This design was run with a modified .lib file in place of the original IHP SG13G2 PDK's. Gate delays, capacitances and power were changed (see the excerpt below), so these are not the results of the original IHP SG13G2. The PDK's .lef, .gds and wire RC files are unchanged.

File: config.mk
export PLATFORM = ihp-sg13g2
export DESIGN_NAME = hidden_backprop_seq
export DESIGN_NICKNAME = d
export VERILOG_FILES = /design/src/rtl/hidden_backprop_seq.sv
export SDC_FILE = /design/constraint.sdc
export NUM_CORES = 1
export LEC_CHECK = 0
export BUFFER_PORTS_ARGS = -buffer_cell sg13g2_buf_2
export CAP_MARGIN = 20
export CORE_MARGIN = 20
export CORE_UTILIZATION = 55
export CTS_CLUSTER_SIZE = 4
export DETAILED_ROUTE_END_ITERATION = 8
export LIB_FILES = /design/modified/sg13g2_stdcell_typ_1p20V_25C.lib
export PLACE_DENSITY = 0.73
export RECOVER_POWER = 25
export SYNTH_ARGS = -nofsm -noshare
export SYNTH_HDL_FRONTEND = slang
export SYNTH_SLANG_ARGS = --single-unit
export TNS_END_PERCENT = 1
File: constraint.sdc
create_clock -name clk_i -period 18.54 [get_ports clk_i]
set_input_delay 2.781 -clock clk_i [delete_from_list [all_inputs] [get_ports clk_i]]
set_output_delay 2.781 -clock clk_i [all_outputs]
set_load 0.05 [all_outputs]
File: src/rtl/hidden_backprop_seq.sv
// hidden_backprop_seq: sequential hidden-layer weight update, one channel per cycle through a shared multiplier
//   clk_i, rst_i (async, active low), en_i (clock enable), start_i, zero_weight_reset_i (sync clear)
//   target_i, final_i, hidden_val_i, x_i, w_i  : operands captured on an accepted start
//   w_o, w_valid_o                             : updated weights and per-channel written flags
//   busy_o, done_o, sat_o                      : run in progress, completion pulse, saturation seen
module hidden_backprop_seq #(
    parameter int N_IN     = 4,
    parameter int W_W      = 8,
    parameter int H_W      = 10,
    parameter int F_W      = 19,
    parameter int LR_SHIFT = 8
) (
    input  logic                  clk_i,
    input  logic                  rst_i,
    input  logic                  en_i,
    input  logic                  start_i,
    input  logic                  zero_weight_reset_i,
    input  logic [F_W-1:0]        target_i,
    input  logic [F_W-1:0]        final_i,
    input  logic [H_W-1:0]        hidden_val_i,
    input  logic [N_IN-1:0]       x_i,
    input  logic [N_IN*W_W-1:0]   w_i,
    output logic [N_IN*W_W-1:0]   w_o,
    output logic [N_IN-1:0]       w_valid_o,
    output logic                  busy_o,
    output logic                  done_o,
    output logic                  sat_o
);
    localparam int P_W   = F_W + H_W + 3;
    localparam int S_W   = P_W + 1;
    localparam int IDX_W = N_IN > 1 ? $clog2(N_IN) : 1;
    localparam logic [1:0] IDLE = 2'd0, GRAD = 2'd1, UPD = 2'd2, DONE = 2'd3;
    localparam logic signed [S_W-1:0] W_MAX = S_W'((1 << (W_W - 1)) - 1);
    localparam logic signed [S_W-1:0] W_MIN = -W_MAX - S_W'(1);

    logic [1:0]               state;
    logic [IDX_W-1:0]         idx;
    logic [F_W-1:0]           tgt_q, fin_q;
    logic [H_W-1:0]           h_q;
    logic [N_IN-1:0]          x_q;
    logic [N_IN*W_W-1:0]      w_q;
    logic signed [F_W+1:0]    g_q;
    logic                     gate_h;
    logic signed [F_W:0]      e;
    logic signed [P_W-1:0]    p, d;
    logic signed [W_W-1:0]    w_cur, w_new;
    logic signed [S_W-1:0]    sum;
    logic                     upd, hi, lo;

    assign e   = $signed({1'b0, tgt_q}) - $signed({1'b0, fin_q});
    assign p   = P_W'(g_q) * P_W'($signed({1'b0, h_q}));
    // arithmetic shift floors toward -inf, so tiny negative steps still move the weight
    assign d   = p >>> LR_SHIFT;
    assign sum = S_W'(d) + S_W'(w_cur);
    assign upd = x_q[idx] & gate_h;
    assign hi  = sum > W_MAX;
    assign lo  = sum < W_MIN;

    always_comb begin
        w_cur = '0;
        for (int k = 0; k < N_IN; k++)
            if (idx == IDX_W'(k)) w_cur = w_q[k*W_W +: W_W];
        w_new = !upd ? w_cur : hi ? W_MAX[W_W-1:0] : lo ? W_MIN[W_W-1:0] : sum[W_W-1:0];
    end

    always_ff @(posedge clk_i or negedge rst_i) begin
        if (!rst_i) begin
            state     <= IDLE;
            idx       <= '0;
            tgt_q     <= '0;
            fin_q     <= '0;
            h_q       <= '0;
            x_q       <= '0;
            w_q       <= '0;
            g_q       <= '0;
            gate_h    <= 1'b0;
            w_o       <= '0;
            w_valid_o <= '0;
            busy_o    <= 1'b0;
            done_o    <= 1'b0;
            sat_o     <= 1'b0;
        end else if (zero_weight_reset_i) begin
            state     <= IDLE;
            idx       <= '0;
            w_o       <= '0;
            w_valid_o <= '0;
            busy_o    <= 1'b0;
            done_o    <= 1'b0;
            sat_o     <= 1'b0;
        end else if (en_i) begin
            done_o <= 1'b0;
            case (state)
                IDLE: if (start_i) begin
                    tgt_q  <= target_i;
                    fin_q  <= final_i;
                    h_q    <= hidden_val_i;
                    x_q    <= x_i;
                    w_q    <= w_i;
                    sat_o  <= 1'b0;
                    busy_o <= 1'b1;
                    state  <= GRAD;
                end
                GRAD: begin
                    g_q    <= {e, 1'b0};
                    gate_h <= |h_q;
                    idx    <= '0;
                    state  <= UPD;
                end
                UPD: begin
                    for (int k = 0; k < N_IN; k++)
                        if (idx == IDX_W'(k)) begin
                            w_o[k*W_W +: W_W] <= w_new;
                            w_valid_o[k]      <= 1'b1;
                        end
                    if (upd && (hi || lo)) sat_o <= 1'b1;
                    idx   <= idx == IDX_W'(N_IN - 1) ? '0 : idx + 1'b1;
                    state <= idx == IDX_W'(N_IN - 1) ? DONE : UPD;
                end
                default: begin
                    done_o <= 1'b1;
                    busy_o <= 1'b0;
                    state  <= IDLE;
                end
            endcase
        end
    end
endmodule

File: ihp-sg13g2_excerpts/config.mk
# Excerpt of ihp-sg13g2/config.mk
# The design's config.mk overrides what is set with ?=.
export DONT_USE_CELLS += \
sg13g2_lgcp_1 \
sg13g2_sighold \
sg13g2_slgcp_1 \
sg13g2_dfrbp_2
export IO_PLACER_V ?= Metal2
export IO_PLACER_H ?= Metal3
export MIN_ROUTING_LAYER    ?= Metal2
export MAX_ROUTING_LAYER    ?= Metal5
File: ihp-sg13g2_excerpts/tech.lef
# Excerpt of ihp-sg13g2/lef/sg13g2_tech.lef
LAYER Metal2
  TYPE ROUTING ;
  DIRECTION VERTICAL ;
  PITCH 0.48 ;
  WIDTH 0.20 ;
END Metal2
LAYER Metal3
  TYPE ROUTING ;
  DIRECTION HORIZONTAL ;
  PITCH 0.42 ;
  WIDTH 0.20 ;
END Metal3
LAYER Metal4
  TYPE ROUTING ;
  DIRECTION VERTICAL ;
  PITCH 0.48 ;
  WIDTH 0.20 ;
END Metal4
LAYER Metal5
  TYPE ROUTING ;
  DIRECTION HORIZONTAL ;
  PITCH 0.42 ;
  WIDTH 0.20 ;
END Metal5
# Excerpt of ihp-sg13g2/lef/sg13g2_stdcell.lef
SITE CoreSite
  CLASS CORE ;
  SIZE 0.48 BY 3.78 ;
END CoreSite
File: ihp-sg13g2_excerpts/setRC.tcl
# Excerpt of ihp-sg13g2/setRC.tcl
# Resistance in kohm and capacitance in pF, per um of wire. Final timing uses extracted values instead.
set_layer_rc -layer Metal2 -resistance 2.53519E-03 -capacitance 1.69121E-04
set_layer_rc -layer Metal3 -resistance 1.54329E-03 -capacitance 1.82832E-04
set_layer_rc -layer Metal4 -resistance 6.31424E-04 -capacitance 1.66454E-04
set_layer_rc -layer Metal5 -resistance 6.84051E-04 -capacitance 8.57431E-05
set_wire_rc -signal -resistance 2.07259E-03 -capacitance 1.73072E-04
set_wire_rc -clock -resistance 2.48603E-03 -capacitance 1.44812E-04
File: ihp-sg13g2_excerpts/modified/cells.lib
/* modified .lib (not the original values) */
/* Excerpt of the modified library that the flow read. Cells: for some kinds of gate, the type with
   the most instances after synthesis (run 1). Some cells of the worst setup path after synthesis
   (run 1) are included. Delay tables are given for some arcs of that path, cut to the rows and
   columns near its slews and loads. Further tables are examples, with their first few index points
   only. Other cells, attributes and tables are omitted. */
/* /design/modified/sg13g2_stdcell_typ_1p20V_25C.lib (modified) */
library (sg13g2_stdcell_typ_1p20V_25C) {
  delay_model : table_lookup;
  capacitive_load_unit (1,pf);
  leakage_power_unit : "1pW";
  time_unit : "1ns";
  voltage_unit : "1V";
  nom_voltage : 1.2;
  power_lut_template (POWER_7x7ds1) {
    variable_1 : input_transition_time;
    variable_2 : total_output_net_capacitance;
  }
  lu_table_template (TIMING_DELAY_7x7ds1) {
    variable_1 : input_net_transition;
    variable_2 : total_output_net_capacitance;
  }
  power_lut_template (passive_POWER_7x1ds1) {
    variable_1 : input_transition_time;
  }
  cell (sg13g2_a21oi_1) {
    area : 9.072;
    cell_leakage_power : 62.9624;
    pin (Y) {
      direction : "output";
      function : "!((A1*A2)+B1)";
      max_capacitance : 0.3;
      timing () {
        related_pin : "A2";
        timing_sense : negative_unate;
        timing_type : combinational;
        cell_fall (TIMING_DELAY_7x7ds1) {
          index_1 ("0.0186, 0.0966");
          index_2 ("0.001, 0.0234");
          values ( \
            "0.048099, 0.152067", \
            "0.0797777, 0.193141" \
          );
        }
      }
    }
    pin (A1) {
      direction : "input";
      capacitance : 0.00319476;
    }
    pin (A2) {
      direction : "input";
      capacitance : 0.00323246;
    }
    pin (B1) {
      direction : "input";
      capacitance : 0.00305099;
    }
  }
  cell (sg13g2_and2_1) {
    area : 9.072;
    cell_leakage_power : 92.1987;
    pin (X) {
      direction : "output";
      function : "(A*B)";
      max_capacitance : 0.3;
      timing () {
        related_pin : "A";
        timing_sense : positive_unate;
        timing_type : combinational;
        cell_rise (TIMING_DELAY_7x7ds1) {
          index_1 ("0.0966, 0.174, 0.3294");
          index_2 ("0.001, 0.0234");
          values ( \
            "0.0837141, 0.143008", \
            "0.101669, 0.161666", \
            "0.127046, 0.189522" \
          );
        }
      }
    }
    pin (A) {
      direction : "input";
      capacitance : 0.00361044;
    }
    pin (B) {
      direction : "input";
      capacitance : 0.00360129;
    }
  }
  cell (sg13g2_buf_1) {
    area : 7.2576;
    cell_leakage_power : 54.0553;
    pin (X) {
      direction : "output";
      function : "A";
      max_capacitance : 0.3;
    }
    pin (A) {
      direction : "input";
      capacitance : 0.00255763;
    }
  }
  cell (sg13g2_buf_8) {
    area : 23.5872;
    pin (X) {
      direction : "output";
      function : "A";
      max_capacitance : 2.4;
      timing () {
        related_pin : "A";
        timing_sense : positive_unate;
        timing_type : combinational;
        cell_fall (TIMING_DELAY_7x7ds1) {
          index_1 ("0.0186, 0.0966");
          index_2 ("0.001, 0.1872");
          values ( \
            "0.0737577, 0.150443", \
            "0.117232, 0.195333" \
          );
        }
      }
    }
    pin (A) {
      direction : "input";
      capacitance : 0.00967933;
    }
  }
  cell (sg13g2_dfrbpq_1) {
    area : 48.9888;
    cell_leakage_power : 500.306;
    pin (Q) {
      direction : "output";
      function : "IQ";
      max_capacitance : 0.3;
      timing () {
        related_pin : "CLK";
        timing_sense : non_unate;
        timing_type : rising_edge;
        cell_rise (TIMING_DELAY_7x7ds1) {
          index_1 ("0.0186, 0.0966");
          index_2 ("0.001, 0.0234");
          values ( \
            "0.234468, 0.332334", \
            "0.290824, 0.389553" \
          );
        }
      }
    }
    pin (CLK) {
      direction : "input";
      capacitance : 0.00301895;
      internal_power () {
        rise_power (passive_POWER_7x1ds1) {
          index_1 ("0.0186, 0.0966");
          values ( \
            "0.0129248, 0.0124728" \
          );
        }
      }
    }
    pin (D) {
      direction : "input";
      capacitance : 0.00154739;
    }
    pin (RESET_B) {
      direction : "input";
      capacitance : 0.00554446;
    }
    ff (IQ,IQN) {
      clear : "RESET_B'";
      clocked_on : "CLK";
      next_state : "D";
    }
  }
  cell (sg13g2_inv_1) {
    area : 5.4432;
    cell_leakage_power : 37.1719;
    pin (Y) {
      direction : "output";
      function : "!(A)";
      max_capacitance : 0.3;
      timing () {
        related_pin : "A";
        timing_sense : negative_unate;
        timing_type : combinational;
        cell_rise (TIMING_DELAY_7x7ds1) {
          index_1 ("0.0186, 0.0966, 0.174");
          index_2 ("0.001, 0.0234, 0.039");
          values ( \
            "0.0275567, 0.113762, 0.171704", \
            "0.0533768, 0.170688, 0.230938", \
            "0.0662755, 0.21578, 0.283058" \
          );
        }
      }
    }
    pin (A) {
      direction : "input";
      capacitance : 0.0031542;
    }
  }
  cell (sg13g2_mux2_1) {
    area : 18.144;
    cell_leakage_power : 152.73;
    pin (X) {
      direction : "output";
      function : "(!S*A0)+(S*A1)";
      max_capacitance : 0.3;
      timing () {
        related_pin : "A0";
        timing_sense : positive_unate;
        timing_type : combinational;
        cell_rise (TIMING_DELAY_7x7ds1) {
          index_1 ("0.0186, 0.0966, 0.174");
          index_2 ("0.001, 0.0234");
          values ( \
            "0.0940926, 0.1782", \
            "0.136389, 0.220893", \
            "0.165171, 0.250739" \
          );
        }
      }
    }
    pin (A0) {
      direction : "input";
      capacitance : 0.00314202;
    }
    pin (A1) {
      direction : "input";
      capacitance : 0.00325961;
    }
    pin (S) {
      direction : "input";
      capacitance : 0.00570685;
    }
  }
  cell (sg13g2_nand2_1) {
    area : 7.2576;
    cell_leakage_power : 47.1224;
    pin (Y) {
      direction : "output";
      function : "!(A*B)";
      max_capacitance : 0.3;
      internal_power () {
        related_pin : "B";
        rise_power (POWER_7x7ds1) {
          index_1 ("0.0186, 0.0966, 0.174");
          index_2 ("0.001, 0.0234, 0.039");
          values ( \
            "0.00187979, 0.00202197, 0.00199818", \
            "0.00173278, 0.00189078, 0.00189579", \
            "0.00184489, 0.00183136, 0.00186712" \
          );
        }
      }
    }
    pin (A) {
      direction : "input";
      capacitance : 0.00343426;
    }
    pin (B) {
      direction : "input";
      capacitance : 0.00354396;
    }
  }
  cell (sg13g2_nand2_2) {
    area : 10.8864;
    pin (Y) {
      direction : "output";
      function : "!(A*B)";
      max_capacitance : 0.6;
      timing () {
        related_pin : "B";
        timing_sense : negative_unate;
        timing_type : combinational;
        cell_fall (TIMING_DELAY_7x7ds1) {
          index_1 ("0.0186, 0.0966");
          index_2 ("0.001, 0.0468");
          values ( \
            "0.0493035, 0.195782", \
            "0.0843126, 0.250125" \
          );
        }
      }
    }
    pin (A) {
      direction : "input";
      capacitance : 0.00665403;
    }
    pin (B) {
      direction : "input";
      capacitance : 0.00679862;
    }
  }
  cell (sg13g2_nor2_1) {
    area : 7.2576;
    cell_leakage_power : 77.9481;
    pin (Y) {
      direction : "output";
      function : "!(A+B)";
      max_capacitance : 0.3;
    }
    pin (A) {
      direction : "input";
      capacitance : 0.00364882;
    }
    pin (B) {
      direction : "input";
      capacitance : 0.00350287;
    }
  }
  cell (sg13g2_nor4_2) {
    area : 21.7728;
    pin (Y) {
      direction : "output";
      function : "!(A+B+C+D)";
      max_capacitance : 0.6;
      timing () {
        related_pin : "D";
        timing_sense : negative_unate;
        timing_type : combinational;
        cell_rise (TIMING_DELAY_7x7ds1) {
          index_1 ("0.0186, 0.0966");
          index_2 ("0.001, 0.0468, 0.078");
          values ( \
            "0.0759644, 0.414695, 0.640042", \
            "0.105575, 0.445948, 0.672166" \
          );
        }
      }
    }
    pin (A) {
      direction : "input";
      capacitance : 0.00691066;
    }
    pin (B) {
      direction : "input";
      capacitance : 0.00686059;
    }
    pin (C) {
      direction : "input";
      capacitance : 0.00680647;
    }
    pin (D) {
      direction : "input";
      capacitance : 0.00664076;
    }
  }
  cell (sg13g2_o21ai_1) {
    area : 9.072;
    cell_leakage_power : 69.652;
    pin (Y) {
      direction : "output";
      function : "!((A1+A2)*B1)";
      max_capacitance : 0.3;
      timing () {
        related_pin : "A1";
        timing_sense : negative_unate;
        timing_type : combinational;
        cell_rise (TIMING_DELAY_7x7ds1) {
          index_1 ("0.0186, 0.0966, 0.174");
          index_2 ("0.001, 0.0234");
          values ( \
            "0.0574837, 0.192319", \
            "0.0819995, 0.220188", \
            "0.0979402, 0.244038" \
          );
        }
      }
    }
    pin (A1) {
      direction : "input";
      capacitance : 0.00472017;
    }
    pin (A2) {
      direction : "input";
      capacitance : 0.00467684;
    }
    pin (B1) {
      direction : "input";
      capacitance : 0.00449348;
    }
  }
  cell (sg13g2_or2_1) {
    area : 9.072;
    cell_leakage_power : 63.1923;
    pin (X) {
      direction : "output";
      function : "(A+B)";
      max_capacitance : 0.3;
    }
    pin (A) {
      direction : "input";
      capacitance : 0.002765;
    }
    pin (B) {
      direction : "input";
      capacitance : 0.00257277;
    }
  }
  cell (sg13g2_or3_1) {
    area : 12.7008;
    pin (X) {
      direction : "output";
      function : "(A+B+C)";
      max_capacitance : 0.3;
      timing () {
        related_pin : "A";
        timing_sense : positive_unate;
        timing_type : combinational;
        cell_rise (TIMING_DELAY_7x7ds1) {
          index_1 ("0.0186, 0.0966");
          index_2 ("0.001, 0.0234");
          values ( \
            "0.0942523, 0.193008", \
            "0.153945, 0.253276" \
          );
        }
      }
    }
    pin (A) {
      direction : "input";
      capacitance : 0.00290554;
    }
    pin (B) {
      direction : "input";
      capacitance : 0.00283095;
    }
    pin (C) {
      direction : "input";
      capacitance : 0.00269145;
    }
  }
  cell (sg13g2_xnor2_1) {
    area : 14.5152;
    cell_leakage_power : 103.227;
    pin (Y) {
      direction : "output";
      function : "!(A^B)";
      max_capacitance : 0.3;
      timing () {
        related_pin : "B";
        timing_sense : non_unate;
        timing_type : combinational;
        cell_rise (TIMING_DELAY_7x7ds1) {
          index_1 ("0.174, 0.3294, 0.6408");
          index_2 ("0.001, 0.0234");
          values ( \
            "0.135121, 0.363221", \
            "0.169952, 0.450222", \
            "0.217258, 0.583577" \
          );
        }
      }
      internal_power () {
        related_pin : "B";
        rise_power (POWER_7x7ds1) {
          index_1 ("0.0186, 0.0966, 0.174");
          index_2 ("0.001, 0.0234");
          values ( \
            "0.0100229, 0.00998122", \
            "0.00959801, 0.00979665", \
            "0.00960504, 0.00981422" \
          );
        }
      }
    }
    pin (A) {
      direction : "input";
      capacitance : 0.0084889;
    }
    pin (B) {
      direction : "input";
      capacitance : 0.00768335;
    }
  }
}
(results with the modified .lib)
Word-level counts from Yosys, hierarchy flattened
Cells that the tools add are included.
- add/sub/neg operators: 3
- $mul: 1
- $lt $le $gt $ge: 3
- equal/unequal tests: 8
- multiplexer cells: 44
- bitwise gates (word level): 2
- reductions and logical operators: 25
- operators by type and width (operator ; number):
    32-bit 2-to-1 mux ; 3
    8-bit 2-to-1 mux ; 11
    20-bit by 11-bit multiplier with 31-bit output ; 1
    24-bit by 8-bit adder with 25-bit output ; 1
    25-bit by 8-bit greater-than comparator with 1-bit output (second input constant) ; 1
    25-bit by 8-bit < comparator with 1-bit output (second input constant) ; 1
    19-bit by 19-bit subtractor with 20-bit output ; 1
    3-bit AND reduction ; 6
    1-bit 2-to-1 mux ; 16
    2-bit 2-to-1 mux ; 6
    4-bit 2-to-1 mux ; 3
    2-bit nonzero test ; 6
    10-bit OR reduction ; 1
    4-bit AND reduction ; 2
    2-bit equality test (second input constant) ; 3
    3-bit != test (second input constant) ; 2
    2-bit one-hot mux with 3 select lines ; 1
    3-bit nonzero test ; 2
    2-bit by 1-bit equality test with 1-bit output (second input constant) ; 2
    2-bit logical NOT ; 2
    1-bit one-hot mux with 2 select lines ; 2
    2-bit one-hot mux with 2 select lines ; 1
    2-bit AND reduction ; 2
    2-bit by 3-bit < comparator with 1-bit output (second input constant) ; 1
    9 further kinds ; 9
- flip-flop bits (word level): 148
- output and inout port bits: 39
- word-level logic and storage cells: 106

Logic depth before layout (Yosys ltp)
Gate-level depths: netlist (run 1).
- word-level depth: 14
- mapped depth: 41

Worst setup path after synthesis (run 1)
Ideal clock, no wire load.
- kind: reg-to-reg
- start point: register h_q[2]
- end point: register w_o[29]
- data arrival time: 6.300 ns
- slack: 12.045 ns
- stages on the path, launching flop included: 30
- clock period less this slack: 6.495 ns
- cell sequence: dfrbpq_1 > buf_8 > nand2_2 > xor2_1 > xor2_1 > xnor2_1 > xor2_1 > xnor2_1 > xnor2_1 > xnor2_1 > xor2_1 > nor2_2 > nand2_2 > nor3_1 > a22oi_1 > xnor2_1 > or4_1 > or4_1 > buf_1 > nor4_2 > and2_1 > buf_2 > or3_1 > a21oi_1 > o21ai_1 > nand4_1 > buf_4 > buf_8 > nand3_1 > a21oi_1
- longest elaborated chain between the ends: 10
- ends and longest elaborated chain (what ; line ; text):
    start, declared ; 39 ; logic [H_W-1:0] h_q;
    start signal, assigned ; 96 ; h_q <= hidden_val_i;
    20-bit by 11-bit multiplier with 31-bit output (*) ; 51 ; assign p = P_W'(g_q) * P_W'($signed({1'b0, h_q}));
    24-bit by 8-bit adder with 25-bit output (*) ; 54 ; assign sum = S_W'(d) + S_W'(w_cur);
    25-bit by 8-bit < comparator with 1-bit output ; 57 ; assign lo = sum < W_MIN;
    8-bit 2-to-1 mux ; 63 ; w_new = !upd ? w_cur : hi ? W_MAX[W_W-1:0] : lo ? W_MIN[W_W-1:0] : sum[W_W-1:0];
    8-bit 2-to-1 mux (*) (2 in a row) ; 63 ;
    8-bit 2-to-1 mux (*) ; 111 ; if (idx == IDX_W'(k)) begin
    32-bit 2-to-1 mux (*) ; 92 ; case (state)
    32-bit 2-to-1 mux (*) ; 90 ; end else if (en_i) begin
    32-bit 2-to-1 mux (*) ; 82 ; end else if (zero_weight_reset_i) begin
    end signal, assigned by index ; 112 ; w_o[k*W_W +: W_W] <= w_new;
    end, declared ; 23 ; output logic [N_IN*W_W-1:0] w_o,
Every way passes the cells marked *; elsewhere a longest branch is shown, timed or not. The select of a mux whose other input is x is not followed.
A chain may end at the register's enable or synchronous reset.

Worst setup path after layout (run 1)
- start point: register h_q[6]
- end point: register w_o[16]
The elaborated chain is that of the path after synthesis.

The excerpt's cells in the synthesized netlist (run 1)
- cells by type (cell type ; number ; total area (um^2)):
    nand2_1 ; 405 ; 2939.3
    o21ai_1 ; 280 ; 2540.2
    xnor2_1 ; 262 ; 3803.0
    a21oi_1 ; 178 ; 1614.8
    nor2_1 ; 165 ; 1197.5
    buf_1 ; 162 ; 1175.7
    dfrbpq_1 ; 148 ; 7250.3
    mux2_1 ; 99 ; 1796.3
    inv_1 ; 69 ; 375.6
    and2_1 ; 65 ; 589.7
    or2_1 ; 31 ; 281.2
    buf_8 ; 30 ; 707.6
    or3_1 ; 15 ; 190.5
    nand2_2 ; 10 ; 108.9
    nor4_2 ; 3 ; 65.3
    types not in the excerpt (21) ; 788 ; 9170.4
    total ; 2710 ; 33806.3

Cell delays on the worst setup path before layout (run 1)
Ideal clock, no wire load.
- kind: reg-to-reg
- launch clock arrival: 0.0000 ns
- arcs (cell type ; timing arc ; edge in and out ; slew at the input (ns) ; fanout ; output load (pF) ; cell delay (ns)):
    dfrbpq_1 ; CLK to Q ; rise to rise ; 0.0000 ; 1 ; 0.0098 ; 0.2596
    buf_8 ; A to X ; rise to rise ; 0.0766 ; 4 ; 0.0336 ; 0.1134
    nand2_2 ; B to Y ; rise to fall ; 0.0382 ; 1 ; 0.0086 ; 0.0831
    xor2_1 ; A to X ; fall to rise ; 0.0622 ; 2 ; 0.0156 ; 0.2354
    xor2_1 ; B to X ; rise to rise ; 0.2273 ; 3 ; 0.0152 ; 0.3206
    xnor2_1 ; A to Y ; rise to rise ; 0.2380 ; 3 ; 0.0174 ; 0.3252
    xor2_1 ; A to X ; rise to rise ; 0.2743 ; 2 ; 0.0154 ; 0.3514
    xnor2_1 ; B to Y ; rise to rise ; 0.2542 ; 4 ; 0.0223 ; 0.3957
    xnor2_1 ; A to Y ; rise to rise ; 0.3482 ; 2 ; 0.0114 ; 0.2983
    xnor2_1 ; A to Y ; rise to rise ; 0.2285 ; 6 ; 0.0282 ; 0.4238
    xor2_1 ; A to X ; rise to fall ; 0.3926 ; 7 ; 0.0296 ; 0.4497
    nor2_2 ; B to Y ; fall to rise ; 0.3328 ; 3 ; 0.0135 ; 0.1813
    (+6 left out) ; - ; - ; - ; - ; - ; -
    buf_1 ; A to X ; fall to fall ; 0.0598 ; 3 ; 0.0142 ; 0.1205
    nor4_2 ; D to Y ; fall to rise ; 0.0628 ; 4 ; 0.0147 ; 0.1941
    and2_1 ; A to X ; rise to rise ; 0.2461 ; 1 ; 0.0030 ; 0.1189
    buf_2 ; A to X ; rise to rise ; 0.0295 ; 5 ; 0.0155 ; 0.0977
    or3_1 ; A to X ; rise to rise ; 0.0508 ; 1 ; 0.0032 ; 0.1285
    a21oi_1 ; A1 to Y ; rise to fall ; 0.0482 ; 1 ; 0.0046 ; 0.0732
    o21ai_1 ; A1 to Y ; fall to rise ; 0.0713 ; 4 ; 0.0133 ; 0.1492
    nand4_1 ; C to Y ; rise to fall ; 0.1437 ; 1 ; 0.0040 ; 0.2071
    buf_4 ; A to X ; fall to fall ; 0.1367 ; 8 ; 0.0364 ; 0.1614
    buf_8 ; A to X ; fall to fall ; 0.0535 ; 10 ; 0.0338 ; 0.1069
    nand3_1 ; A to Y ; fall to rise ; 0.0342 ; 1 ; 0.0033 ; 0.0548
    a21oi_1 ; A2 to Y ; rise to fall ; 0.0647 ; 1 ; 0.0016 ; 0.0695
- data arrival time: 6.2995 ns
- required time: 18.3447 ns
- slack: 12.0452 ns

(results with the modified .lib)
==> results of run 1 <==
[kinds of logic (layout without fill, tap and decap cells)]
family,Yosys count,count (layout),share of synthesized area (%)
and+or+nand+nor,1081,1081,27.4
AOI/OAI and AO/OA,658,658,19.6
xor gates and xnor gates,386,386,16.6
buffers and inverters,333,449,9.08
DFF,148,148,21.4
muxes,104,104,5.88
[per-stage QoR]
step                util (%)  area [um^2]  hold slack, ps  std cells
floorplan                  -        33800             430       2710
global placement        56.2        33700             414       2765
detailed placement      56.2        33700             418       2765
CTS                     58.8        35200             434       2826
global route            58.8        35200             470       2826
finish                  58.8        35200             430       2826
[final cells by class]
cell class                 instances  share of cell area, %
multi-input combinational       2229                   66.7
sequential                       148                   20.6
timing repair buffer             319                   7.22
clock buffer                      49                   4.27
inverter                          69                   1.07
clock inverter                    12                  0.185
[worst min path at each step]
stage | slack, ps | cells past startpoint | end | start
floorplan | 430 | 1 | w_q[29] | w_q[29]
detailed placement | 420 | 2 | w_valid_o[3] | w_valid_o[3]
global placement | 410 | 2 | w_valid_o[3] | w_valid_o[3]
CTS | 430 | 2 | w_valid_o[3] | w_valid_o[3]
finish | 430 | 2 | w_valid_o[3] | w_valid_o[3]
global route | 470 | 1 | w_q[6] | w_q[6]
[layer usage]
layer / global-route usage, % / part of all wire [%] / vias up
Metal1: - / - / 9585
Metal2: 27.8 / 50 / 8577
Metal3: 18.7 / 45 / 644
Metal4: 0.203 / 4.7 / 13
Metal5: 0 / 0.099 / -
[worst min-delay path: stages (launching register included)]
cell and delay [ps]:
dfrbpq_1 270, inv_1 50, a21oi_1 60
[sequential cells by signal, summed over array words and instances (netlist names)]
name,cells
w_o,32
sat_o,1
w_valid_o,4
tgt_q,19
fin_q,19
g_q,20
w_q,32
x_q,4
h_q,10
done_o,1
busy_o,1
state,2
idx,2
gate_h,1
[cell usage after synthesis]
library cell  instances
nand2_1             405
o21ai_1             280
xnor2_1             262
a21oi_1             178
nor2_1              165
buf_1               162
dfrbpq_1            148
xor2_1              124
mux2_1               99
nand3_1              95
a22oi_1              86
inv_1                69
a21o_1               68
nand2b_1             66
and2_1               65
nand4_1              55
nor3_1               52
buf_2                49
a221oi_1             42
nor2b_1              38
or2_1                31
buf_8                30
buf_4                22
nor4_1               21
and3_1               19
nand3b_1             16
and4_1               15
or3_1                15
nand2_2              10
or4_1                 7
mux4_1                5
a21oi_2               4
nor4_2                3
nor2_2                2
buf_16                1
nor3_2                1
==> reports/metrics.yaml, run 1 <==
route:
  drc: 0
  drt_first_pass_iters: 4
  vias_per_cell: 6.66
  wl_metal2_mm: 37.1
  wl_metal3_mm: 32.9
  drtIter0Drc: 1095
  antenna_left: 0
  wl_mm: 73.6
  vias: 18800
  dr_wl_metal4_mm: 3.43
  wl_per_cell_um: 26.0
floorplanning:
  dieArea_um2: 82900
  die_w_um: 288
  die_height_um: 288
  start_util_pct: 56.4
  placeableCoreArea_um2: 59900
  pin_count: 128
  tap_cells: 0
  rows: 64
cells_and_area:
  n_fill_cell: 3370
  multiInputGateArea_um2: 23500
  area_growth_pct: 4.20
  nNetsFinal: 2905
  final_layout_size_suffix_gt1_share_pct: 6.86
  num_antenna_cells: 0
  final-seq-area_um2: 7250
  final_cell_mix: "nand2_1, o21ai_1, xnor2_1"
  mostFrequentLayoutCell: "nand2_1"
sta:
  fin_crit_sh_pct: 47.2
  fin_ws_ps: 9790
  hold_violations: 0
  max-slew-margin-rel_pct: 62.6
  drv_fanout: 1
  skew_ps: 23.0
  setup_violations: 0
  setup_tns_ps: 0
  timing.fmax_ghz: 0.114
  maxSlewViolCount: 0
  period_minus_slack_ps: 8750
  worst_slew_pin_slew_ps: 939
  grt_setup_unrepaired: "false"
placed_design:
  gp_congestion: 0.545
  port_buffers: 127
  place_ws_ps: 9960
  dpl.hpwl_mm: 60.4
worst_setup_path:
  crit_family: "XOR/XNOR gates"
  r2r-end: "w_o[16]"
  crit_required_ps: 18810
  crit_path_end_kind: "flop"
  critPathLaunch: "h_q[6]"
  ff2ff_setup_slack_ps: 9790
  cp.arrival_ps: 9020
  cp-start-kind: "flop"
  crit_path_end: "w_o[16]"
  reg2reg_depth: 29
  critical_path_depth: 29
  crit_fanout: 8
  path_buf_inv: 5
  crit_type: "reg2reg"
  regToRegStartpoint: "h_q[6]"
  crit_slowest_cell: "nand4_1"
  critPathMaxStageDelay_ps: 730
global_routing:
  grt_usage_pct: 11.5
  grt.overflow.total: 0
  grt_pass1_vias: 18000
  grt_max_degree: 17
  grt_pass1_wl_mm: 115
  antenna_found_initial: 0
synth:
  yosys-top-cells-area: "dfrbpq_1, xnor2_1, nand2_1"
  synth_seq_area_share_pct: 21.4
  ys_ff_latch: 148
  yosysTopAreaCellShare_pct: 21.4
  netlist.top_cell.by_area: "dfrbpq_1"
  synth_cell_types: 36
  syn_nets: 2799
  synthCells: 2710
  syn_area_per_cell_um2: 12.5
  syn-cell-area_um2: 33800
  ys_warn_count: 1
cts:
  cts_buffers: 49
  cts_tree: "built"
  insertion_delay_ps: 490
  cts_max_path_buffers: 3
  htreeDepth: 5
  cts_root_buf: "buf_8"
  cts-resized-gates: 0
  holdBufCountCts: 0
  numClockSinks: 148
  cts_setup_buffers: 0
  clk_pin_slew_ps: 30
status:
  outcome: "finished with violations"
  violations: "max-fanout violations"
flow_run:
  max-cap-violations: 0
worst_hold_path:
  hold_path.class: "reg2reg"
Power of run 1 is not shown: default switching activity piles up to over one toggle a cycle in this logic, so the estimate is an artifact.
==> run 2, diff against run 1 <==
==> constraint.sdc (replaced) <==
create_clock -name clk_i -period 8.09 [get_ports clk_i]
set_input_delay 1.2135 -clock clk_i [delete_from_list [all_inputs] [get_ports clk_i]]
set_output_delay 1.2135 -clock clk_i [all_outputs]
set_load 0.05 [all_outputs]
(results with the modified .lib)
==> reports/metrics.yaml, run 2 (same netlist as run 1, synthesis figures left out) <==
worst_setup_path:
  crit_fanout: 8  # unchanged
  cp.arrival_ps: 7880  # was 9020 ps
  regToRegStartpoint: "h_q[6]"  # unchanged
  crit_slowest_cell: "xor2_1"  # was nand4_1
  cp-start-kind: "flop"  # unchanged
  critPathMaxStageDelay_ps: 370  # was 730 ps
  ff2ff_setup_slack_ps: 470  # was 9790 ps
  r2r-end: "w_o[16]"  # unchanged
  crit_path_end_kind: "flop"  # unchanged
  crit_family: "XOR/XNOR gates"  # unchanged
  path_buf_inv: 6  # was 5
  critPathLaunch: "h_q[6]"  # unchanged
  path_common_cell: "xnor2_1"
  crit_required_ps: 8350  # was 18,810 ps
  crit_type: "reg2reg"  # unchanged
  reg2reg_depth: 30  # was 29
status:
  outcome: "finished with violations"  # unchanged
  violations: "max-fanout violations"  # unchanged
cells_and_area:
  nNetsFinal: 3006  # was 2,905
  final_cell_mix: "nand2_1, o21ai_1, xnor2_1"  # unchanged
  final_layout_size_suffix_gt1_share_pct: 8.44  # was 6.86%
  fin_area_um2: 36100  # was 35,200 um^2
  area_growth_pct: 6.78  # was 4.20%
  reg_top3: "w_o: 32 flops, w_q: 32 flops, g_q: 20 flops"  # unchanged
  n_fill_cell: 3368  # was 3,370
  mostFrequentLayoutCell: "nand2_1"  # unchanged
  num_antenna_cells: 0  # unchanged
worst_hold_path:
  hold-path-endpoint: "w_valid_o[1]"  # was w_valid_o[3]
  hold_path.class: "reg2reg"  # unchanged
  hold_depth: 2  # unchanged
  hp-start: "w_valid_o[1]"  # was w_valid_o[3]
sta:
  setup_violations: 0  # unchanged
  hold_violations: 0  # unchanged
  maxSlewViolCount: 0  # unchanged
  timing.fmax_ghz: 0.131  # was 0.114 GHz
  fin_crit_sh_pct: 94.2  # was 47.2%
  max-slew-margin-rel_pct: 60.7  # was 62.6%
  drv_fanout: 1  # unchanged
  holdWs_ps: 432  # was 430 ps
  skew_ps: 8.52  # was 23.0 ps
  period_minus_slack_ps: 7620  # was 8750 ps
  worst_slew_pin_slew_ps: 985  # was 939 ps
cts:
  holdBufCountCts: 0  # unchanged
  htreeDepth: 5  # unchanged
  cts_tree: "built"  # unchanged
  insertion_delay_ps: 480  # was 490 ps
  cts_buffers: 49  # unchanged
  clk_pin_slew_ps: 30  # about the same
  cts_max_path_buffers: 3  # unchanged
  cts_root_buf: "buf_8"  # unchanged
  numClockSinks: 148  # unchanged
placed_design:
  gp_congestion: 0.532  # was 0.545
  dpl.hpwl_mm: 61.0  # was 60.4 mm
  postPlaceCellArea_um2: 34000  # was 33,700 um^2
  port_buffers: 127  # unchanged
floorplanning:
  pin_count: 128  # unchanged
  rows: 64  # unchanged
  die_w_um: 288  # unchanged
  dieArea_um2: 82900  # unchanged
  start_util_pct: 56.4  # unchanged
  placeableCoreArea_um2: 59900  # unchanged
  tap_cells: 0  # unchanged
  die_height_um: 288  # unchanged
route:
  wl_mm: 74.8  # was 73.6 mm
  drt_first_pass_iters: 5  # was 4
  vias: 19400  # was 18,800
  drc: 0  # unchanged
  wl_metal3_mm: 33.0  # was 32.9 mm
  dr_wl_metal4_mm: 3.78  # was 3.43 mm
  vias_per_cell: 6.62  # was 6.66
  antenna_left: 0  # unchanged
  wl_metal2_mm: 37.9  # was 37.1 mm
  drtIter0Drc: 1160  # was 1,095
  wl_per_cell_um: 25.6  # was 26.0 um
global_routing:
  antenna_found_initial: 0  # unchanged
  grt_pass1_vias: 18300  # was 18,000
  grt_pass1_wl_mm: 117  # was 115 mm
  grt_usage_pct: 11.6  # was 11.5%
  grt_max_degree: 17  # unchanged
  grt.overflow.total: 0  # unchanged
flow_run:
  max-cap-violations: 0  # unchanged
## run 2: changes by cell type in the layout (fill, tap and decap cells not counted)
| cell | delta |
|---|---|
| buf_4 | +1 |
| buf_1 | +55 |
| buf_2 | +45 |
| nand2_1 | -1 |
| nor2_1 | -1 |
| nor4_2 | +4 |
| dfrbpq_2 | +1 |
| nand2_2 | +1 |
| dfrbpq_1 | -1 |
| nor2_2 | +1 |
| nor4_1 | -4 |
## run 2: worst max path at each step
| stage | to | cells past startpoint |
|---|---|---|
| after floorplan | w_o[29] | 29 |
| after global placement | w_o[5] | 29 |
| after detailed placement | w_o[16] | 30 |
| after CTS | w_o[16] | 30 |
| after global routing | w_o[16] | 30 |
| final | w_o[16] | 30 |
## run 2: routing by layer
layer   part of all wire [%]  up-vias  global-route usage (%)
Metal5                 0.092        -                       0
Metal1                     -     9792                       -
Metal3                    44      683                    18.8
Metal2                    51     8882                    28.4
Metal4                   5.1       10                   0.198
## run 2: per-stage QoR
stage,setup TNS (ps),std cells,setup WS [ps],utilization (%)
6_report,0,2927,469,60.3
5_1_grt,-443,2927,-55.8,60.3
4_1_cts,0,2861,184,59.3
3_5_place_dp,0,2800,220,56.7
3_3_place_gp,0,2800,507,56.7
2_1_floorplan,0,2710,1600,-
## run 2: what timing repair did
item	4_1_cts	5_1_grt
setup endpoints to repair	0	32
hold endpoints to repair	0	0
resized for setup	0	8
setup buffers	0	66
## run 2: area by class of cell
cell class	count	area (um^2)	area share (%)
clock inverter	12	65.3	0.181
clock buffer	49	1500	4.17
multi-input combinational	2229	23500	65.2
inverter	69	376	1.04
sequential	148	7250	20.1
timing repair buffer	420	3360	9.32
## run 2: worst reg2reg max path: cells and delay by family (launching register included)
| family | cells | stage delay [ps] |
|---|---|---|
| DFF | 1 | 360 |
| AOI/OAI and AO/OA | 8 | 1690 |
| and+or+nand+nor | 8 | 1670 |
| buffers and inverters | 6 | 1140 |
| xor gates and xnor gates | 8 | 2560 |
Power of run 2 is left out for the same reason.
